This design was run with a modified .lib file in place of the original IHP SG13G2 PDK's. Gate delays, capacitances and power were changed (see the excerpt below), so these are not the results of the original IHP SG13G2. The PDK's .lef, .gds and wire RC files are unchanged.

`src/rtl/shifter_pkg.sv`:
```
// Shared definitions for the iterative shift/rotate unit: operation encoding,
// controller states and the reserved-operation decode.
package shifter_pkg;

    typedef enum logic [2:0] {
        OP_SLL = 3'd0,
        OP_SRL = 3'd1,
        OP_SRA = 3'd2,
        OP_ROL = 3'd3,
        OP_ROR = 3'd4
    } shift_op_t;

    typedef enum logic [1:0] {
        IDLE  = 2'd0,
        SHIFT = 2'd1,
        DONE  = 2'd2
    } state_t;

    // Encodings at or above this value are reserved and pass data through.
    localparam logic [2:0] OP_RSVD_MIN = 3'd5;

    function automatic logic op_is_reserved(input logic [2:0] op);
        return (op >= OP_RSVD_MIN);
    endfunction

endpackage

```
`src/rtl/shift_step.sv`:
```
// Combinational single-step shifter: moves a value by k (0..STEP) positions
// in the requested direction and mode. When SHIFTER_CARRY_EN is defined it
// also reports the last bit pushed out (for rotates, the bit that wrapped).
module shift_step
    import shifter_pkg::*;
#(
    parameter  int WIDTH = 32,
    parameter  int STEP  = 4,
    localparam int KW    = $clog2(STEP + 1),
    localparam int AW    = $clog2(WIDTH)
) (
    input  logic [WIDTH-1:0] value,
    input  shift_op_t        op,
    input  logic [KW-1:0]    k,
    input  logic             sign,
    output logic [WIDTH-1:0] shifted
`ifdef SHIFTER_CARRY_EN
    ,
    output logic             bit_out
`endif
);

    localparam logic [WIDTH-1:0] ALL_ONES = {WIDTH{1'b1}};
    localparam logic [WIDTH-1:0] ONE      = {{(WIDTH-1){1'b0}}, 1'b1};

    logic [AW:0] k_ext_s;
    logic [AW:0] back_s;

    // k widened to hold WIDTH; back_s is the complementary distance used for
    // wrap-around and for locating the bit leaving the MSB end. For k=0 it is
    // WIDTH, which shifts everything out and contributes nothing.
    assign k_ext_s = (AW + 1)'(k);
    assign back_s  = (AW + 1)'(WIDTH) - k_ext_s;

`ifdef SHIFTER_CARRY_EN
    logic left_bit_s;
    logic right_bit_s;

    // Bit leaving the MSB end is value[WIDTH-k]; bit leaving the LSB end is
    // value[k-1]. With k=0 both masks shift out of range and read 0.
    assign left_bit_s  = |(value & (ONE << back_s));
    assign right_bit_s = |(value & (ONE << (k_ext_s - (AW + 1)'(1))));
`endif

    // Mode-dependent shift with the appropriate fill.
    always_comb begin
        shifted = value;
`ifdef SHIFTER_CARRY_EN
        bit_out = 1'b0;
`endif
        case (op)
            OP_SLL: begin
                shifted = value << k_ext_s;
`ifdef SHIFTER_CARRY_EN
                bit_out = left_bit_s;
`endif
            end
            OP_SRL: begin
                shifted = value >> k_ext_s;
`ifdef SHIFTER_CARRY_EN
                bit_out = right_bit_s;
`endif
            end
            OP_SRA: begin
                shifted = (value >> k_ext_s) | (~(ALL_ONES >> k_ext_s) & {WIDTH{sign}});
`ifdef SHIFTER_CARRY_EN
                bit_out = right_bit_s;
`endif
            end
            OP_ROL: begin
                shifted = (value << k_ext_s) | (value >> back_s);
`ifdef SHIFTER_CARRY_EN
                bit_out = left_bit_s;
`endif
            end
            OP_ROR: begin
                shifted = (value >> k_ext_s) | (value << back_s);
`ifdef SHIFTER_CARRY_EN
                bit_out = right_bit_s;
`endif
            end
            default: begin
                shifted = value;
`ifdef SHIFTER_CARRY_EN
                bit_out = 1'b0;
`endif
            end
        endcase
    end

endmodule

```
`src/rtl/iter_shifter.sv`:
```
// Iterative shift/rotate unit with valid/ready handshakes. Shifts up to STEP
// positions per clock. Optional feature macro: SHIFTER_CARRY_EN adds the
// carry_out port reporting the last bit shifted out.
module iter_shifter
    import shifter_pkg::*;
#(
    parameter  int WIDTH = 32,
    parameter  int STEP  = 4,
    localparam int AW    = $clog2(WIDTH)
) (
    input  logic             clk,
    input  logic             reset,
    input  logic             in_valid,
    output logic             in_ready,
    input  logic [2:0]       op,
    input  logic [WIDTH-1:0] data,
    input  logic [AW-1:0]    amt,
    output logic             out_valid,
    input  logic             out_ready,
    output logic [WIDTH-1:0] result
`ifdef SHIFTER_CARRY_EN
    ,
    output logic             carry_out
`endif
);

    localparam int          KW     = $clog2(STEP + 1);
    localparam logic [AW:0] STEP_W = (AW + 1)'(STEP);
    localparam logic [KW-1:0] STEP_K = KW'(STEP);

    state_t           state_r;
    state_t           state_nx;
    logic [2:0]       op_r;
    logic [WIDTH-1:0] work_r;
    logic [AW-1:0]    rem_r;
    logic             sign_r;
    logic             in_ready_r;
    logic             out_valid_r;
    logic [KW-1:0]    k_s;
    logic             last_step_s;
    logic [WIDTH-1:0] step_value_s;
`ifdef SHIFTER_CARRY_EN
    logic             carry_r;
    logic             step_bit_s;
`endif

    shift_step #(
        .WIDTH (WIDTH),
        .STEP  (STEP)
    ) u_step (
        .value   (work_r),
        .op      (shift_op_t'(op_r)),
        .k       (k_s),
        .sign    (sign_r),
        .shifted (step_value_s)
`ifdef SHIFTER_CARRY_EN
        ,
        .bit_out (step_bit_s)
`endif
    );

    // Step size for this cycle: the full STEP, or whatever remains if less.
    always_comb begin
        k_s         = STEP_K;
        last_step_s = 1'b0;
        if ({1'b0, rem_r} <= STEP_W) begin
            k_s         = KW'(rem_r);
            last_step_s = 1'b1;
        end else begin
            k_s         = STEP_K;
            last_step_s = 1'b0;
        end
    end

    // Next-state logic. Zero amounts and reserved ops skip straight to DONE;
    // SHIFT leaves on the edge that consumes the final step.
    always_comb begin
        state_nx = state_r;
        case (state_r)
            IDLE: begin
                if (in_valid) begin
                    if ((amt == '0) || op_is_reserved(op)) begin
                        state_nx = DONE;
                    end else begin
                        state_nx = SHIFT;
                    end
                end else begin
                    state_nx = IDLE;
                end
            end
            SHIFT: begin
                if (last_step_s) begin
                    state_nx = DONE;
                end else begin
                    state_nx = SHIFT;
                end
            end
            DONE: begin
                if (out_ready) begin
                    state_nx = IDLE;
                end else begin
                    state_nx = DONE;
                end
            end
            default: begin
                state_nx = IDLE;
            end
        endcase
    end

    // Controller state register.
    always_ff @(posedge clk) begin
        if (reset) begin
            state_r <= IDLE;
        end else begin
            state_r <= state_nx;
        end
    end

    // Registered handshake flags, decoded from the upcoming state so they
    // line up with state_r and never depend combinationally on in_valid.
    always_ff @(posedge clk) begin
        if (reset) begin
            in_ready_r  <= 1'b1;
            out_valid_r <= 1'b0;
        end else begin
            in_ready_r  <= (state_nx == IDLE);
            out_valid_r <= (state_nx == DONE);
        end
    end

    // Operand capture on accept, then one step per SHIFT cycle; DONE holds.
    always_ff @(posedge clk) begin
        if (reset) begin
            op_r   <= 3'd0;
            work_r <= '0;
            rem_r  <= '0;
            sign_r <= 1'b0;
`ifdef SHIFTER_CARRY_EN
            carry_r <= 1'b0;
`endif
        end else begin
            case (state_r)
                IDLE: begin
                    if (in_valid) begin
                        op_r   <= op;
                        work_r <= data;
                        rem_r  <= amt;
                        sign_r <= data[WIDTH-1];
`ifdef SHIFTER_CARRY_EN
                        carry_r <= 1'b0;
`endif
                    end
                end
                SHIFT: begin
                    work_r <= step_value_s;
                    rem_r  <= rem_r - AW'(k_s);
`ifdef SHIFTER_CARRY_EN
                    carry_r <= step_bit_s;
`endif
                end
                default: begin
                end
            endcase
        end
    end

    assign in_ready  = in_ready_r;
    assign out_valid = out_valid_r;
    assign result    = work_r;
`ifdef SHIFTER_CARRY_EN
    assign carry_out = carry_r;
`endif

endmodule

```
`config.mk`:
```
export PLATFORM = ihp-sg13g2
export DESIGN_NAME = iter_shifter
export DESIGN_NICKNAME = d
export VERILOG_FILES = /design/src/rtl/shifter_pkg.sv /design/src/rtl/shift_step.sv /design/src/rtl/iter_shifter.sv
export SDC_FILE = /design/constraint.sdc
export NUM_CORES = 1
export LEC_CHECK = 0
export ABC_AREA = 1
export CORE_ASPECT_RATIO = 1.5
export CORE_MARGIN = 35
export CORE_UTILIZATION = 55
export DETAILED_ROUTE_END_ITERATION = 7
export DONT_BUFFER_PORTS = 1
export GPL_TIMING_DRIVEN = 0
export LIB_FILES = /design/modified/sg13g2_stdcell_typ_1p20V_25C.lib
export PLACE_DENSITY = 0.77
export SLEW_MARGIN = 20
export SYNTH_ARGS = -nofsm -noshare
export SYNTH_HDL_FRONTEND = slang
export SYNTH_HIERARCHICAL = 1
export SYNTH_SLANG_ARGS = --single-unit
```
`constraint.sdc`:
```
create_clock -name clk -period 3.5 [get_ports clk]
set_clock_uncertainty 0.1 [all_clocks]
set_input_delay 0.7 -clock clk [delete_from_list [all_inputs] [get_ports clk]]
set_output_delay 0.7 -clock clk [all_outputs]
set_load 0.02 [all_outputs]
```
`ihp-sg13g2_excerpts/config.mk`:
```
# From ihp-sg13g2/config.mk (excerpt)
# A value set with ?= is a default, which the design's own settings replace.
export DONT_USE_CELLS += \
sg13g2_lgcp_1 \
sg13g2_sighold \
sg13g2_slgcp_1 \
sg13g2_dfrbp_2
export IO_PLACER_V ?= Metal2
export IO_PLACER_H ?= Metal3
export MIN_ROUTING_LAYER    ?= Metal2
export MAX_ROUTING_LAYER    ?= Metal5
```
`ihp-sg13g2_excerpts/tech.lef`:
```
# From ihp-sg13g2/lef/sg13g2_tech.lef (excerpt)
LAYER Metal1
  TYPE ROUTING ;
  DIRECTION HORIZONTAL ;
  PITCH 0.42 ;
  WIDTH 0.16 ;
END Metal1
LAYER Metal2
  TYPE ROUTING ;
  DIRECTION VERTICAL ;
  PITCH 0.48 ;
  WIDTH 0.20 ;
END Metal2
LAYER Metal3
  TYPE ROUTING ;
  DIRECTION HORIZONTAL ;
  PITCH 0.42 ;
  WIDTH 0.20 ;
END Metal3
LAYER Metal4
  TYPE ROUTING ;
  DIRECTION VERTICAL ;
  PITCH 0.48 ;
  WIDTH 0.20 ;
END Metal4
LAYER Metal5
  TYPE ROUTING ;
  DIRECTION HORIZONTAL ;
  PITCH 0.42 ;
  WIDTH 0.20 ;
END Metal5
# From ihp-sg13g2/lef/sg13g2_stdcell.lef (excerpt)
SITE CoreSite
  CLASS CORE ;
  SIZE 0.48 BY 3.78 ;
END CoreSite
```
`ihp-sg13g2_excerpts/setRC.tcl`:
```
# From ihp-sg13g2/setRC.tcl (excerpt)
# Resistance in kohm and capacitance in pF, per um of wire. Final timing uses extracted values instead.
set_layer_rc -layer Metal2 -resistance 2.53519E-03 -capacitance 1.69121E-04
set_layer_rc -layer Metal3 -resistance 1.54329E-03 -capacitance 1.82832E-04
set_layer_rc -layer Metal4 -resistance 6.31424E-04 -capacitance 1.66454E-04
set_layer_rc -layer Metal5 -resistance 6.84051E-04 -capacitance 8.57431E-05
set_wire_rc -signal -resistance 2.07259E-03 -capacitance 1.73072E-04
set_wire_rc -clock -resistance 2.48603E-03 -capacitance 1.44812E-04
```
`ihp-sg13g2_excerpts/modified/cells.lib`:
```
/* modified .lib: these are not the original PDK's values */
/* Excerpt of the modified library that the flow read. Cells: for some kinds of gate, the type with
   the most instances after synthesis of the first run. It also covers part of the worst setup path
   after synthesis of the first run. Delay tables are given for some arcs of that path, cut to the
   rows and columns near its slews and loads. Where several tables fit an arc's edges, the slowest
   sets its delay; tables that set no delay on this path are left out. The other tables are samples,
   cut to their first index points. Other cells, attributes and tables are omitted. */
/* /design/modified/sg13g2_stdcell_typ_1p20V_25C.lib (modified) */
library (sg13g2_stdcell_typ_1p20V_25C) {
  delay_model : table_lookup;
  capacitive_load_unit (1,pf);
  leakage_power_unit : "1pW";
  time_unit : "1ns";
  voltage_unit : "1V";
  nom_voltage : 1.2;
  power_lut_template (POWER_7x7ds1) {
    variable_1 : input_transition_time;
    variable_2 : total_output_net_capacitance;
  }
  lu_table_template (TIMING_DELAY_7x7ds1) {
    variable_1 : input_net_transition;
    variable_2 : total_output_net_capacitance;
  }
  power_lut_template (passive_POWER_7x1ds1) {
    variable_1 : input_transition_time;
  }
  cell (sg13g2_a21oi_1) {
    area : 9.072;
    cell_leakage_power : 98.4502;
    pin (Y) {
      direction : "output";
      function : "!((A1*A2)+B1)";
      timing () {
        related_pin : "B1";
        timing_sense : negative_unate;
        timing_type : combinational;
        when : "(A1 * !A2)";
        cell_rise (TIMING_DELAY_7x7ds1) {
          index_1 ("0.0186, 0.0966, 0.174");
          index_2 ("0.001, 0.0234");
          values ( \
            "0.0384991, 0.154757", \
            "0.0621826, 0.185414", \
            "0.0766146, 0.214649" \
          );
        }
      }
      internal_power () {
        related_pin : "B1";
        rise_power (POWER_7x7ds1) {
          index_1 ("0.0186, 0.0966");
          index_2 ("0.001, 0.0234, 0.039");
          values ( \
            "0.00209454, 0.00251245, 0.00247389", \
            "0.00203902, 0.00228001, 0.00232487" \
          );
        }
      }
    }
    pin (A1) {
      direction : "input";
      capacitance : 0.00304406;
      rise_capacitance : 0.00301578;
      fall_capacitance : 0.00307234;
    }
    pin (A2) {
      direction : "input";
      capacitance : 0.00307998;
      rise_capacitance : 0.00312678;
      fall_capacitance : 0.00303319;
    }
    pin (B1) {
      direction : "input";
      capacitance : 0.00290707;
      rise_capacitance : 0.00297829;
      fall_capacitance : 0.00283587;
    }
  }
  cell (sg13g2_and2_1) {
    area : 9.072;
    cell_leakage_power : 108.712;
    pin (X) {
      direction : "output";
      function : "(A*B)";
      timing () {
        related_pin : "A";
        timing_sense : positive_unate;
        timing_type : combinational;
        cell_rise (TIMING_DELAY_7x7ds1) {
          index_1 ("0.0186, 0.0966");
          index_2 ("0.001, 0.0234, 0.039");
          values ( \
            "0.0563529, 0.11482, 0.151967", \
            "0.0837141, 0.143008, 0.180091" \
          );
        }
      }
    }
    pin (A) {
      direction : "input";
      capacitance : 0.00312735;
      rise_capacitance : 0.00312958;
      fall_capacitance : 0.00312511;
    }
    pin (B) {
      direction : "input";
      capacitance : 0.00311943;
      rise_capacitance : 0.00318508;
      fall_capacitance : 0.00305377;
    }
  }
  cell (sg13g2_buf_8) {
    area : 23.5872;
    cell_leakage_power : 699.617;
    pin (X) {
      direction : "output";
      function : "A";
      timing () {
        related_pin : "A";
        timing_sense : positive_unate;
        timing_type : combinational;
        cell_rise (TIMING_DELAY_7x7ds1) {
          index_1 ("0.0186, 0.0966");
          index_2 ("0.001, 0.1872, 0.312");
          values ( \
            "0.0536356, 0.123563, 0.165675", \
            "0.0899314, 0.160987, 0.202956" \
          );
        }
      }
    }
    pin (A) {
      direction : "input";
      capacitance : 0.0107929;
      rise_capacitance : 0.0109732;
      fall_capacitance : 0.0106126;
    }
  }
  cell (sg13g2_dfrbpq_1) {
    area : 48.9888;
    cell_leakage_power : 275.679;
    pin (Q) {
      direction : "output";
      function : "IQ";
      timing () {
        related_pin : "CLK";
        timing_sense : non_unate;
        timing_type : rising_edge;
        cell_fall (TIMING_DELAY_7x7ds1) {
          index_1 ("0.0186, 0.0966");
          index_2 ("0.001, 0.0234, 0.039");
          values ( \
            "0.103371, 0.140109, 0.1633", \
            "0.128569, 0.165392, 0.188674" \
          );
        }
      }
    }
    pin (CLK) {
      direction : "input";
      capacitance : 0.00310204;
      rise_capacitance : 0.00332567;
      fall_capacitance : 0.00284114;
      internal_power () {
        rise_power (passive_POWER_7x1ds1) {
          index_1 ("0.0186, 0.0966, 0.174");
          values ( \
            "0.0111573, 0.0107671, 0.0107938" \
          );
        }
      }
    }
    pin (D) {
      direction : "input";
      capacitance : 0.00158997;
      rise_capacitance : 0.00157867;
      fall_capacitance : 0.00160129;
    }
    pin (RESET_B) {
      direction : "input";
      capacitance : 0.00569706;
      rise_capacitance : 0.00570818;
      fall_capacitance : 0.00568779;
    }
    ff (IQ,IQN) {
      clear : "RESET_B'";
      clocked_on : "CLK";
      next_state : "D";
    }
  }
  cell (sg13g2_inv_1) {
    area : 5.4432;
    cell_leakage_power : 47.8824;
    pin (Y) {
      direction : "output";
      function : "!(A)";
      timing () {
        related_pin : "A";
        timing_sense : negative_unate;
        timing_type : combinational;
        cell_rise (TIMING_DELAY_7x7ds1) {
          index_1 ("0.0186, 0.0966");
          index_2 ("0.001, 0.0234");
          values ( \
            "0.0207703, 0.0857459", \
            "0.0402317, 0.128653" \
          );
        }
      }
    }
    pin (A) {
      direction : "input";
      capacitance : 0.00312552;
      rise_capacitance : 0.00318193;
      fall_capacitance : 0.00306912;
    }
  }
  cell (sg13g2_mux2_1) {
    area : 18.144;
    cell_leakage_power : 211.852;
    pin (X) {
      direction : "output";
      function : "(!S*A0)+(S*A1)";
      timing () {
        related_pin : "A0";
        timing_sense : positive_unate;
        timing_type : combinational;
        cell_fall (TIMING_DELAY_7x7ds1) {
          index_1 ("0.0186, 0.0966");
          index_2 ("0.001, 0.0234");
          values ( \
            "0.0777483, 0.137293", \
            "0.103026, 0.163443" \
          );
        }
      }
    }
    pin (A0) {
      direction : "input";
      capacitance : 0.00375374;
      rise_capacitance : 0.00381106;
      fall_capacitance : 0.00369641;
    }
    pin (A1) {
      direction : "input";
      capacitance : 0.00389422;
      rise_capacitance : 0.00395132;
      fall_capacitance : 0.00383713;
    }
    pin (S) {
      direction : "input";
      capacitance : 0.00681792;
      rise_capacitance : 0.0068804;
      fall_capacitance : 0.00675544;
    }
  }
  cell (sg13g2_nand2_1) {
    area : 7.2576;
    cell_leakage_power : 62.5591;
    pin (Y) {
      direction : "output";
      function : "!(A*B)";
      timing () {
        related_pin : "A";
        timing_sense : negative_unate;
        timing_type : combinational;
        cell_fall (TIMING_DELAY_7x7ds1) {
          index_1 ("0.0186, 0.0966");
          index_2 ("0.001, 0.0234");
          values ( \
            "0.0256269, 0.105521", \
            "0.0449915, 0.140759" \
          );
        }
      }
      internal_power () {
        related_pin : "B";
        rise_power (POWER_7x7ds1) {
          index_1 ("0.0186, 0.0966, 0.174");
          index_2 ("0.001, 0.0234");
          values ( \
            "0.00143861, 0.00154742", \
            "0.00132611, 0.00144703", \
            "0.0014119, 0.00140155" \
          );
        }
      }
    }
    pin (A) {
      direction : "input";
      capacitance : 0.0032611;
      rise_capacitance : 0.00330823;
      fall_capacitance : 0.00321397;
    }
    pin (B) {
      direction : "input";
      capacitance : 0.00336528;
      rise_capacitance : 0.00349851;
      fall_capacitance : 0.00323203;
    }
  }
  cell (sg13g2_nor2_1) {
    area : 7.2576;
    cell_leakage_power : 52.2418;
    pin (Y) {
      direction : "output";
      function : "!(A+B)";
    }
    pin (A) {
      direction : "input";
      capacitance : 0.0031319;
      rise_capacitance : 0.00310255;
      fall_capacitance : 0.00316126;
    }
    pin (B) {
      direction : "input";
      capacitance : 0.00300663;
      rise_capacitance : 0.00308255;
      fall_capacitance : 0.0029307;
    }
  }
  cell (sg13g2_nor2_2) {
    area : 10.8864;
    pin (Y) {
      direction : "output";
      function : "!(A+B)";
      timing () {
        related_pin : "A";
        timing_sense : negative_unate;
        timing_type : combinational;
        cell_rise (TIMING_DELAY_7x7ds1) {
          index_1 ("0.0186, 0.0966");
          index_2 ("0.001, 0.0234");
          values ( \
            "0.0433341, 0.116823", \
            "0.0690009, 0.150588" \
          );
        }
      }
    }
    pin (A) {
      direction : "input";
      capacitance : 0.00597742;
      rise_capacitance : 0.00593033;
      fall_capacitance : 0.00602451;
    }
    pin (B) {
      direction : "input";
      capacitance : 0.00577245;
      rise_capacitance : 0.00592365;
      fall_capacitance : 0.00562124;
    }
  }
  cell (sg13g2_o21ai_1) {
    area : 9.072;
    cell_leakage_power : 131.706;
    pin (Y) {
      direction : "output";
      function : "!((A1+A2)*B1)";
      timing () {
        related_pin : "B1";
        timing_sense : negative_unate;
        timing_type : combinational;
        when : "(!A1 * A2)";
        cell_fall (TIMING_DELAY_7x7ds1) {
          index_1 ("0.0186, 0.0966, 0.174");
          index_2 ("0.001, 0.0234");
          values ( \
            "0.036639, 0.150505", \
            "0.0615824, 0.197886", \
            "0.0748278, 0.23839" \
          );
        }
      }
    }
    pin (A1) {
      direction : "input";
      capacitance : 0.00438302;
      rise_capacitance : 0.00450343;
      fall_capacitance : 0.0042626;
    }
    pin (A2) {
      direction : "input";
      capacitance : 0.00434278;
      rise_capacitance : 0.0045858;
      fall_capacitance : 0.00409976;
    }
    pin (B1) {
      direction : "input";
      capacitance : 0.00417252;
      rise_capacitance : 0.00428951;
      fall_capacitance : 0.00405553;
    }
  }
  cell (sg13g2_or3_1) {
    area : 12.7008;
    cell_leakage_power : 101.196;
    pin (X) {
      direction : "output";
      function : "(A+B+C)";
      timing () {
        related_pin : "A";
        timing_sense : positive_unate;
        timing_type : combinational;
        cell_rise (TIMING_DELAY_7x7ds1) {
          index_1 ("0.0186, 0.0966, 0.174");
          index_2 ("0.001, 0.0234, 0.039");
          values ( \
            "0.0477717, 0.0978258, 0.130171", \
            "0.0780271, 0.128373, 0.160689", \
            "0.0985969, 0.149751, 0.182039" \
          );
        }
      }
    }
    pin (A) {
      direction : "input";
      capacitance : 0.00321685;
      rise_capacitance : 0.00322996;
      fall_capacitance : 0.00320374;
    }
    pin (B) {
      direction : "input";
      capacitance : 0.00313426;
      rise_capacitance : 0.00317983;
      fall_capacitance : 0.00308869;
    }
    pin (C) {
      direction : "input";
      capacitance : 0.00297982;
      rise_capacitance : 0.00309924;
      fall_capacitance : 0.00286041;
    }
  }
  cell (sg13g2_tiehi) {
    area : 7.2576;
    cell_leakage_power : 47.6142;
    pin (L_HI) {
      direction : "output";
      function : "1";
    }
  }
}
```
(results with the modified .lib)
==> Word level (Yosys, flattened, before mapping) <==
Index checks and enable logic that the tools add are counted.
{ "op_classes": {"addsub": 2, "n_mul": 0, "div_mod_pow": 0, "order_cmp": 2, "n_eq_ne": 9, "shifts": 5, "muxes": 12, "bitwise_logic": 5, "n_reduce_logical": 9} }
{ "op_table": {"columns": ["op", "n"], "rows": [
  ["$pmux W32 S5", 1],
  ["$or A32 B32 Y32", 3],
  ["$pmux W32 S2", 1],
  ["$and A32 B32 Y32", 1],
  ["$mux W32", 1],
  ["$not A32 Y32", 1],
  ["$shl A32 B3 Y32", 1],
  ["$shl A32 B6 Y32", 1],
  ["$shr A32 B3 Y32", 1],
  ["$shr A32 B3 Y32 const A", 1],
  ["$shr A32 B6 Y32", 1],
  ["$pmux W5 S2", 1],
  ["$mux W2", 4],
  ["$eq A3 B2 Y1 const B", 2],
  ["$ne A6 B1 Y1 const B", 1],
  ["$pmux W2 S3", 1],
  ["$sub A6 B3 Y6 const A", 1],
  ["$le A5 B3 Y1 const B", 1],
  ["$logic_not A5 Y1", 1],
  ["$mux W5", 1],
  ["$sub A5 B3 Y5", 1],
  ["$eq A2 B2 Y1 const B", 2],
  ["$logic_not A2 Y1", 2],
  ["$reduce_and A2 Y1", 2],
  ["11 further kinds", 11]
]} }
{ "word_totals": {"register_bits": 45, "latch_bits": 0, "ram_bits": 0, "romBits": 0, "inputBits": 44, "out_inout_bits": 34, "word_cells": 51, "mem_count": 0} }

==> Longest topological paths before layout <==
Gate-level depths: netlist of the first run.
{ "logic_depth": {"ltp_word": 8, "ltp_mapped": 18, "depth_no_buf": 17} }

==> Hierarchy <==
Netlist of the first run, hierarchy kept.
{ "by_module_without_submodules": {"columns": ["module", "instances", "cells_each", "area_per_inst_um2", "seq_area_each_um2"], "rows": [
  ["shift_step", 1, 637, 5678.6, 0.0],
  ["iter_shifter", 1, 297, 4458.0, 2155.5]
]} }

==> Worst setup path before layout of the first run <==
Ideal clock, no wire load.
{ "synth_timing": {"kind": "reg2reg", "from": "register rem_r[4]", "to": "register work_r[15], in the netlist result[15]", "setup_ns": 0.083, "t_arrival_ns": 1.187, "required_ns": 3.317, "slack_ns": 2.130, "path_stages_with_launch": 17, "n_path_buf": 3, "period_less_slack_ns": 1.370, "path_cell_list": "dfrbpq_1 > nor2_2 > nand3_1 > inv_1 > buf_16 > buf_16 > buf_8 > o21ai_1 > mux2_1 > nand2_1 > nand2_1 > a21oi_1 > nand2_1 > nand2_1 > o21ai_1 > inv_1 > a21oi_1"} }
{ "synth_via": {"elab_chain_len": 8, "elab_cells_between_ends": 15, "cone_classes": "1 x add/sub; 1 x order compare; 5 x shift; 3 x mux; 5 x bitwise"} }
{ "synth_lines": {"columns": ["item", "line", "source"], "rows": [
  ["start: declaration", "iter_shifter.sv:35", "logic [AW-1:0] rem_r;"],
  ["start signal: assignment", "iter_shifter.sv:148", "rem_r <= amt;"],
  ["start signal: assignment", "iter_shifter.sv:157", "rem_r <= rem_r - AW'(k_s);"],
  ["$le A5 B3 Y1 (*)", "iter_shifter.sv:66", "if ({1'b0, rem_r} <= STEP_W) begin"],
  ["$mux W3 (*)", "iter_shifter.sv:66", null],
  ["net k_s[0]", "iter_shifter.sv:39", "logic [KW-1:0] k_s;"],
  ["branches (longest 4 deep; another with $sub A6 B3 Y6)", null, null],
  ["$pmux W32 S5 (*)", "shift_step.sv:51", "case (op)"],
  ["net step_value_s[15]", "iter_shifter.sv:41", "logic [WIDTH-1:0] step_value_s;"],
  ["$pmux W32 S2 (*)", "iter_shifter.sv:143", "case (state_r)"],
  ["end signal: assignment", "iter_shifter.sv:147", "work_r <= data;"],
  ["end signal: assignment", "iter_shifter.sv:156", "work_r <= step_value_s;"],
  ["end: declaration", "iter_shifter.sv:34", "logic [WIDTH-1:0] work_r;"]
]} }
Mark *: on every way through the listed nets, which the timed path passes.
A chain may end at the register's enable or synchronous reset.

==> Worst setup path in the final report of the first run <==
{ "layout_timing": {"from": "register rem_r[4]", "to": "register work_r[16], in the netlist result[16]"} }
Same word-level chain as after synthesis.

==> Use of the excerpt's cells after synthesis of the first run <==
{ "synth_cell_usage": {"columns": ["cell_type", "n", "area_um2"], "rows": [
  ["nand2_1", 295, 2141.0],
  ["a21oi_1", 101, 916.3],
  ["inv_1", 63, 342.9],
  ["o21ai_1", 53, 480.8],
  ["dfrbpq_1", 44, 2155.5],
  ["nor2_1", 44, 319.3],
  ["buf_8", 21, 495.3],
  ["mux2_1", 13, 235.9],
  ["nor2_2", 5, 54.4],
  ["and2_1", 4, 36.3],
  ["or3_1", 1, 12.7],
  ["tiehi", 1, 7.3],
  ["other types (20)", 289, 2938.9],
  ["total", 934, 10136.6]
]} }

==> Cell delays on the worst setup path before layout of the first run <==
Ideal clock, no wire load.
{ "synth_launch": {"kind": "reg2reg", "launch_clk_at_ns": 0.0000} }
{ "synth_arcs": {"columns": ["cell_type", "arc", "edge_in_out", "input_transition_ns", "load_cap_pF", "cell_delay_ns", "out_arrival_ns"], "rows": [
  ["dfrbpq_1", "CLK -> Q", "rise -> fall", 0.0000, 0.0126, 0.1163, 0.1163],
  ["nor2_2", "A -> Y", "fall -> rise", 0.0319, 0.0195, 0.1094, 0.2257],
  ["nand3_1", "A -> Y", "rise -> fall", 0.1080, 0.0031, 0.0728, 0.2986],
  ["inv_1", "A -> Y", "fall -> rise", 0.0557, 0.0218, 0.1009, 0.3994],
  ["buf_16", "A -> X", "rise -> rise", 0.1004, 0.0900, 0.1082, 0.5077],
  ["buf_16", "A -> X", "rise -> rise", 0.0378, 0.0681, 0.0754, 0.5831],
  ["buf_8", "A -> X", "rise -> rise", 0.0303, 0.0438, 0.0752, 0.6583],
  ["o21ai_1", "A1 -> Y", "rise -> fall", 0.0341, 0.0075, 0.0959, 0.7542],
  ["mux2_1", "A0 -> X", "fall -> fall", 0.0776, 0.0064, 0.1114, 0.8656],
  ["nand2_1", "A -> Y", "fall -> rise", 0.0368, 0.0033, 0.0295, 0.8951],
  ["nand2_1", "A -> Y", "rise -> fall", 0.0243, 0.0028, 0.0337, 0.9288],
  ["a21oi_1", "B1 -> Y", "fall -> rise", 0.0255, 0.0035, 0.0536, 0.9824],
  ["nand2_1", "B -> Y", "rise -> fall", 0.0497, 0.0032, 0.0464, 1.0289],
  ["nand2_1", "B -> Y", "fall -> rise", 0.0290, 0.0043, 0.0337, 1.0626],
  ["o21ai_1", "B1 -> Y", "rise -> fall", 0.0278, 0.0031, 0.0504, 1.1129],
  ["inv_1", "A -> Y", "fall -> rise", 0.0484, 0.0030, 0.0348, 1.1478],
  ["a21oi_1", "A1 -> Y", "rise -> fall", 0.0270, 0.0016, 0.0393, 1.1871]
]} }
{ "synth_capture": {"t_arrival_ns": 1.1871, "required_ns": 3.3170, "slack_ns": 2.1299} }

(results with the modified .lib)
==> impl_results.md, run 1 <==
* Outcome: finished clean
* WL per Instance at 29.29 µm
* Synth top area share at 0.2126
* Area contributors post-synth: dfrbpq_1, nand2_1, nand3_1
* Slew Viols, Final at 0
* Post-CTS Setup Repair Bufs at 0
* Slowest-stage cell, CP: buf_1
* Worst-path clk slew at 0.03 ns
* Core Region at 0.01794 mm²
* RSZ-0062 raised after global routing: false
* CP max FO at 8
* Tmin final at 2.733 ns
* Antenna diodes at 0
* Cell with the most instances after synthesis: nand2_1
* Io pins at 78
* Tcrit/Tclk final at 0.7808
* Post-route setup TNS at 0 ns
* Routed Antenna Nets at 0
* Antenna violations before repair at 0
* Vias in the first global route at 6370
* Yosys reg bits at 44
* Final #Nets at 1090
* Via/cell ratio at 6.423
* GRT overflow at 0
* Sink Count at 44
* H-tree depth at 3
* Worst Path Arrival at 2.74 ns
* Root buf cell: buf_8
* Largest net degree at the start of global routing at 11
* Hold Path Class: register to register
* Post-Syn Area per Cell at 10.85 µm²
* Die ar. at 0.04273 mm²
* Bufs and invs on worst path at 7
* Post-synthesis sequential area ratio at 0.2126
* Max Fclk at 365.9 MHz
* Area Overhead vs Synth at 9.683%
* Total number of vias at 6731
* GRT Metal3 Usage at 0.1342
* Cell taking the most area after synthesis: dfrbpq_1
* Cell variety after synth at 32
* Busiest layer in global routing: Metal2
* List of most frequent post-synthesis cells: nand2_1, nand3_1, a21oi_1
* Iteration-0 DRC Markers at 532
* Drt total wl at 30.69 mm
* GR Util Metal4 at 0.01979
* Dpl cell area at 0.01086 mm²
* Least-Margin Pin Slew at 0.4163 ns
* Worst setup SP type: register
* Clk Latency, worst-skew pair at 0.19 ns
* Pwr Density at 177.5 mW/mm²
* Crit path required time at 3.51 ns
* Critical path class: register to register
* Crit path max-delay family: buffers and inverters
* Yosys Warn Count at 4
* Leakage power total at 380.8 nW
* Die X at 180.9 µm
* Max-cap viol count at 0
* Num rows at 43
* Cell area after synthesis at 0.01014 mm²
* Dpl hpwl at 25.77 mm
* TritonCTS Buffers at 9
* Hold buffer count at CTS at 0
* Max IR drop VDD at 2.562 mV
* Post-Synthesis Cells at 934
* Initial core utilization at 0.5649
* Worst setup margin at 0.7671 ns
* Max-fanout violation count at 0
* Die Y at 236.3 µm
* Tap cells at 0
* Synth Flop Type: dfrbpq_1
* Worst slack, placed at 0.8377 ns
* Hold WS at 0.1268 ns
* Finished Cell Area at 0.01112 mm²
* Total Routing Usage GR at 0.09459
* First-pass DRT Iterations at 5
* Clock Tree Buf Depth at 2
* Share of cells above drive strength 1 at 0.08683
* Gpl congestion at 0.5205
* GR Util Metal2 at 0.2394
* Chain of cells forming the critical path: nor2_2, nand3_1, inv_1, buf_16, buf_1, buf_16, buf_1, buf_16, buf_1, nand2_1, o21ai_1, a21oi_1, nand2_1, nand3_1, nand2_1, nand2b_1, nand3_1, a21oi_1
* Max incr delay on CP at 0.33 ns
* Max-slew headroom at 0.8340
* Port-buffer cells at 0
* First-pass GRT wire length at 45.39 mm
* Hold Fails Final Rpt at 0
* CTS resizes at 0
* Crit. End Element: register
* Final setup fails at 0
* DRC viols at 0
* CTS tree: done
area by class of cell:
class                   instances  area, µm²
plain buffers                  58      990.7
flip-flops and latches         44       2156
tie cells                      44      319.3
clock buffers                  13      248.6
repair buffers                 58      420.9
fillers                      1114       6826
multi-input cells             756       6503
inverters                      75      480.8
per-layer routing:
metal   wire length [µm]  vias up
Metal1                 -     3242
Metal2             13950     3018
Metal3             12370      461
Metal4              4321       10
Metal5                48        -
where the power goes:
part           total, mW  switching, mW  internal (mW)
clock network      0.369          0.170          0.198
registers          0.823         0.0719          0.751
logic              0.782          0.501          0.280
sequential cells by signal, summed over array words and instances (netlist names):
name	flops
rem_r	5
state_r	2
in_ready	1
result	32
sign_r	1
op_r	3
worst reg2reg max path: cells and delay by family, from the launching register on:
kind                   cells  stage delay [ns]
buffers and inverters      7             1.39
AO/OA/AOI/OAI              3             0.31
flip-flops                 1             0.13
AND/OR/NAND/NOR            8             0.73
final timing paths:
kind         slack, ns  depth (start not counted)  startpoint          to
min reg2reg       0.13                          2    rem_r[0]    rem_r[0]
max reg2reg       0.77                         18    rem_r[4]  result[16]
max               0.77                         18    rem_r[4]  result[16]
min               0.13                          2    rem_r[0]    rem_r[0]
placed cells by master (no fill, tap or decap), types with 44 or more instances in the layout:
cell and n:
tiehi 44, nand3_1 104, buf_1 71, nor2_1 44
o21ai_1 53, dfrbpq_1 44, a21oi_1 101, nand2b_1 84
inv_1 63, nand2_1 295
kinds of logic (layout without fill, tap and decap cells):
group | count (synthesis) | count (layout) | synth area share
AO/OA/AOI/OAI | 180 | 180 | 0.1686
buffers and inverters | 133 | 204 | 0.1452
multiplexers | 13 | 13 | 0.02327
other | 1 | 44 | 0.0007160
AND/OR/NAND/NOR | 563 | 563 | 0.4496
flip-flops | 44 | 44 | 0.2126
metrics by stage:
step                  util  power (mW)  cells
floorplan                -       1.367    977
global placement    0.5823       1.547    977
detailed placement  0.6054       1.593   1034
CTS                 0.6192       1.965   1047
global route        0.6196       2.075   1048
finish              0.6196       1.973   1048
No activity file was read; power rests on OpenSTA's default activity.
==> run 2, diff against run 1 <==
- clock period: 3.5 -> 2.8 ns (I/O delays scaled with it)
(results with the modified .lib)
==> impl_results.md, run 2 (synthesized netlist as in run 1, its figures left out) <==
* Non-Filler Instances at 1048
* CP max FO at 8
* Tap cells at 0
* Reg2Reg Depth at 18
* Placed insts at 1034
* Pwr Density at 221.8 mW/mm²
* Routed Antenna Nets at 0
* Antenna diodes at 0
* Iteration-0 DRC Markers at 531
* Finished Cell Area at 0.01112 mm²
* Area Overhead vs Synth at 9.702%
* Reg-to-Reg Start: rem_r[4]
* Hold depth at 2
* GRT Metal3 Usage at 0.1342
* Hold Path Class: register to register
* Io pins at 78
* Tmin final at 2.560 ns
* Max IR drop VDD at 3.202 mV
* Worst Hold Path EP: rem_r[0]
* Tcrit/Tclk final at 0.9141
* TritonCTS Buffers at 9
* Register area at 0.002156 mm²
* Leakage power total at 380.9 nW
* Final #Nets at 1090
* Largest register FFs at 32
* Crit. End Element: register
* Chain of cells forming the critical path: nor2_2, nand3_1, inv_1, buf_16, buf_2, buf_16, buf_1, buf_16, buf_1, nand2_1, o21ai_1, a21oi_1, nand2_1, nand3_1, nand2_1, nand2b_1, nand3_1, a21oi_1
* Worst Path Arrival at 2.57 ns
* Total number of vias at 6728
* Commonest non-fill, non-tap cell in the layout: nand2_1
* Num rows at 43
* Sink Count at 44
* Die Y at 236.3 µm
* Slowest-stage cell, CP: buf_1
* Share of cells above drive strength 1 at 0.08779
* Gpl congestion at 0.5205
* Dpl hpwl at 25.77 mm
* Post-route setup TNS at 0 ns
* First-pass DRT Iterations at 5
* Crit path max-delay family: buffers and inverters
* Drt total wl at 30.69 mm
* Worst setup SP type: register
* Max-cap viol count at 0
* Critical path class: register to register
* Post-CTS Setup Repair Bufs at 0
* Multi-input gate area at 0.006503 mm²
* Most frequent cells in the layout: nand2_1, nand3_1, a21oi_1, nand2b_1, buf_1
* Bufs and invs on worst path at 7
* Dpl cell area at 0.01086 mm²
* Core Region at 0.01794 mm²
* R2r setup slk at 0.24 ns
* Worst-path clk slew at 0.03 ns
* Least-Margin Pin Slew at 0.3467 ns
* DRC viols at 0
* FF-to-FF End: result[16]
* Clk Latency, worst-skew pair at 0.19 ns
* Total Routing Usage GR at 0.09459
* Die ar. at 0.04273 mm²
* Slew Viols, Final at 0
* Root buf cell: buf_8
* Max Fclk at 390.7 MHz
* Die X at 180.9 µm
* Busiest layer in global routing: Metal2
* Final setup fails at 0
* Via/cell ratio at 6.420
* RSZ-0062 raised after global routing: false
* Total power at 2.466 mW
* Max incr delay on CP at 0.28 ns
* Filler cells at 1114
* Outcome: finished clean
* Vias in the first global route at 6370
* Clock Tree Buf Depth at 2
* GR Util Metal2 at 0.2394
* Initial core utilization at 0.5649
* H-tree depth at 3
* GRT overflow at 0
* Largest net degree at the start of global routing at 11
* Max-fanout violation count at 0
* Port-buffer cells at 0
* Crit path required time at 2.81 ns
* Antenna violations before repair at 0
* Hold Fails Final Rpt at 0
* GR Util Metal4 at 0.01979
* CTS tree: done
* First-pass GRT wire length at 45.39 mm
* HP Start: rem_r[0]
* WL per Instance at 29.29 µm
* Max-slew headroom at 0.8617
[run 2: changes by cell type in the layout (fill, tap and decap cells not counted)]
cell   previous run  this run
buf_1            71        70
buf_2            17        18
[run 2: cell type report]
| class | count | area share |
|---|---|---|
| Buffer | 58 | 0.08908 |
| Clock buffer | 13 | 0.02235 |
| Inverter | 75 | 0.04324 |
| Multi-Input combinational cell | 756 | 0.5848 |
| Sequential cell | 44 | 0.1938 |
| Tie cell | 44 | 0.02872 |
| Timing Repair Buffer | 58 | 0.03802 |
[run 2: how the worst max path moves through the flow]
stage | cells past startpoint | slack [ns] | to | start
6_report | 18 | 0.24 | result[16] | rem_r[4]
5_1_grt | 18 | 0.09 | result[16] | rem_r[4]
4_1_cts | 18 | 0.09 | result[16] | rem_r[4]
3_5_place_dp | 18 | 0.14 | result[16] | rem_r[4]
3_3_place_gp | 14 | 1.14 | result[3] | rem_r[4]
2_1_floorplan | 16 | 1.43 | result[15] | rem_r[4]
[run 2: stage by stage]
stage / hold WS [ns] / utilization / setup slack, ns
3_5_place_dp: 0.1229 / 0.6054 / 0.1377
2_1_floorplan: 0.1057 / - / 1.430
6_report: 0.1268 / 0.6197 / 0.2404
5_1_grt: 0.1403 / 0.6197 / 0.08839
3_3_place_gp: 0.1143 / 0.5823 / 1.145
4_1_cts: 0.1298 / 0.6192 / 0.09417
[run 2: worst register-to-register path: stages (launching register included)]
cell and delay (ns):
dfrbpq_1 0.13, nor2_2 0.14, nand3_1 0.09, inv_1 0.11
buf_16 0.09, buf_2 0.20, buf_16 0.13, buf_1 0.29
buf_16 0.16, buf_1 0.24, nand2_1 0.18, o21ai_1 0.13
a21oi_1 0.12, nand2_1 0.05, nand3_1 0.11, nand2_1 0.05
nand2b_1 0.06, nand3_1 0.05, a21oi_1 0.06
[run 2: metal layers]
metal,vias to the layer above,routed length [µm]
Metal5,-,48
Metal4,10,4308
Metal3,460,12370
Metal2,3016,13960
Metal1,3242,-
[run 2: power breakdown]
part	switching, mW	total [mW]	internal, mW
clock network	0.213	0.461	0.248
logic	0.627	0.977	0.350
registers	0.0899	1.03	0.938
total	0.930	2.47	1.54
[run 2: what timing repair did]
action                                  in CTS  in global routing
endpoints found under the setup margin       0                 11
resized for setup                            0                  1
hold buffers                                 0                  0
==> run 3, diff against run 2 <==
- clock period: 2.8 -> 2.7 ns (I/O delays scaled with it)
(results with the modified .lib)
==> impl_results.md, run 3 (synthesized netlist as in run 1, its figures left out) <==
* Outcome: finished clean
* Max-fanout violation count at 0
* Total power at 2.559 mW
* Highest Signal Layer: Metal5
* DRC viols at 0
* Largest register FFs at 32
* Final core occ at 0.6198
* Sequential share of power at 0.417
* Worst-path clk slew at 0.03 ns
* Final #Nets at 1090
* Wire length on Metal3 at 12.31 mm
* Max-slew headroom at 0.8721
* Post-route setup TNS at 0 ns
* Crit. End Element: register
* RSZ-0062 raised after global routing: false
* Initial core utilization at 0.5649
* Wire length on Metal2 at 14.21 mm
* Slew Viols, Final at 0
* Worst slack, placed at 0.03771 ns
* H-tree depth at 3
* Commonest non-fill, non-tap cell in the layout: nand2_1
* Routed Antenna Nets at 0
* Total Routing Usage GR at 0.09459
* GRT overflow at 0
* Root buf cell: buf_8
* Gpl congestion at 0.5205
* Sw frac at 0.3773
* Final setup fails at 0
* Hold depth at 2
* Leakage power total at 381.0 nW
* Worst setup margin at 0.2805 ns
* Share of cells above drive strength 1 at 0.08874
* Area Overhead vs Synth at 9.719%
* NetSw at 0.9656 mW
* Io pins at 78
* Most frequent cells in the layout: nand2_1, nand3_1, a21oi_1, nand2b_1, buf_1
* Sink Count at 44
* Dpl hpwl at 25.77 mm
* Int Power at 1.593 mW
* Antenna diodes at 0
* Crit path required time at 2.71 ns
* Num rows at 43
* First-pass DRT Iterations at 5
* Clk Latency, worst-skew pair at 0.19 ns
* Max IR drop VDD at 3.247 mV
* TritonCTS Buffers at 9
* Tmin final at 2.420 ns
* Iteration-0 DRC Markers at 532
* Max-cap viol count at 0
* Reg2Reg Depth at 18
* Vias in the first global route at 6370
* First-pass GRT wire length at 45.39 mm
* Filler cells at 1113
* Least-Margin Pin Slew at 0.3208 ns
* Routed wire length on Metal4 at 4.187 mm
* Die Y at 236.3 µm
* Drt total wl at 30.80 mm
* Max Fclk at 413.3 MHz
* Tcrit/Tclk final at 0.8961
* Die ar. at 0.04273 mm²
* Antenna violations before repair at 0
* Hold Fails Final Rpt at 0
* Port-buffer cells at 0
* CTS tree: done
* WL per Instance at 29.39 µm
* Worst setup SP type: register
* Largest net degree at the start of global routing at 11
* Core Region at 0.01794 mm²
* Clock Tree Buf Depth at 2
* CP max FO at 8
* Tap cells at 0
* Critical path class: register to register
* Worst Path Arrival at 2.42 ns
* Die X at 180.9 µm
* Logic gate share of total power at 0.396
* Via/cell ratio at 6.451
* Hold Path Class: register to register
* Finished Cell Area at 0.01112 mm²
* Pwr Density at 230.1 mW/mm²
* Dpl cell area at 0.01086 mm²
* Clock share of power at 0.187
* Hold buffer count at CTS at 0
* Total number of vias at 6761
-- run 3: cell types whose count changed in the layout (fill, tap and decap cells not counted) --
cell / previous run / this run
buf_1: 70 / 69
buf_2: 18 / 19
-- run 3: what timing repair did --
item / in CTS / in global routing
setup buffers: 0 / 0
cloned: 0 / 0
setup endpoints to repair: 1 / 1
resized for setup: 1 / 1
-- run 3: path summary, 6_finish.rpt --
| check | slack [ns] | end | start |
|---|---|---|---|
| worst max-delay path | 0.28 | result[16] | rem_r[4] |
| worst min-delay path | 0.13 | rem_r[0] | rem_r[0] |
| worst max register to register | 0.28 | result[16] | rem_r[4] |
| worst min register to register | 0.13 | rem_r[0] | rem_r[0] |
-- run 3: critical path: stages, from the launching register on --
cell      delay (ns)
dfrbpq_1        0.13
nor2_2          0.14
nand3_1         0.09
inv_1           0.11
buf_16          0.09
buf_2           0.20
buf_16          0.13
buf_2           0.18
buf_16          0.12
buf_1           0.24
nand2_1         0.19
o21ai_1         0.13
a21oi_1         0.12
nand2_1         0.05
nand3_1         0.10
nand2_1         0.05
nand2b_1        0.06
nand3_1         0.05
a21oi_1         0.06
-- run 3: through the flow --
| step | hold slack (ns) | instances |
|---|---|---|
| final | 0.1267 | 1048 |
| after global routing | 0.1403 | 1048 |
| after CTS | 0.1298 | 1047 |
| after detailed placement | 0.1229 | 1034 |
| after global placement | 0.1143 | 977 |
| after floorplan | 0.1057 | 977 |
-- run 3: power by group through the flow --
stage	clock, mW	sequential (mW)	combinational [mW]
after floorplan	0	1.05	0.724
after global placement	0	1.08	0.928
after detailed placement	0	1.08	0.986
after CTS	0.487	1.07	0.990
after global routing	0.514	1.08	1.10
final	0.478	1.07	1.01
-- run 3: layout make-up --
cell class	count	area, µm²	area share
Clock buffer	13	248.6	0.02235
Multi-Input combinational cell	756	6503	0.5847
Sequential cell	44	2156	0.1938
Tie cell	44	319.3	0.02871
Inverter	75	480.8	0.04323
Buffer	58	990.7	0.08907
Timing Repair Buffer	58	424.6	0.03817
-- run 3: routing by layer --
| metal | GRT usage | up-vias |
|---|---|---|
| Metal1 | - | 3250 |
| Metal4 | 0.01979 | 14 |
| Metal2 | 0.2394 | 3035 |
| Metal3 | 0.1342 | 462 |
| Metal5 | 0 | - |
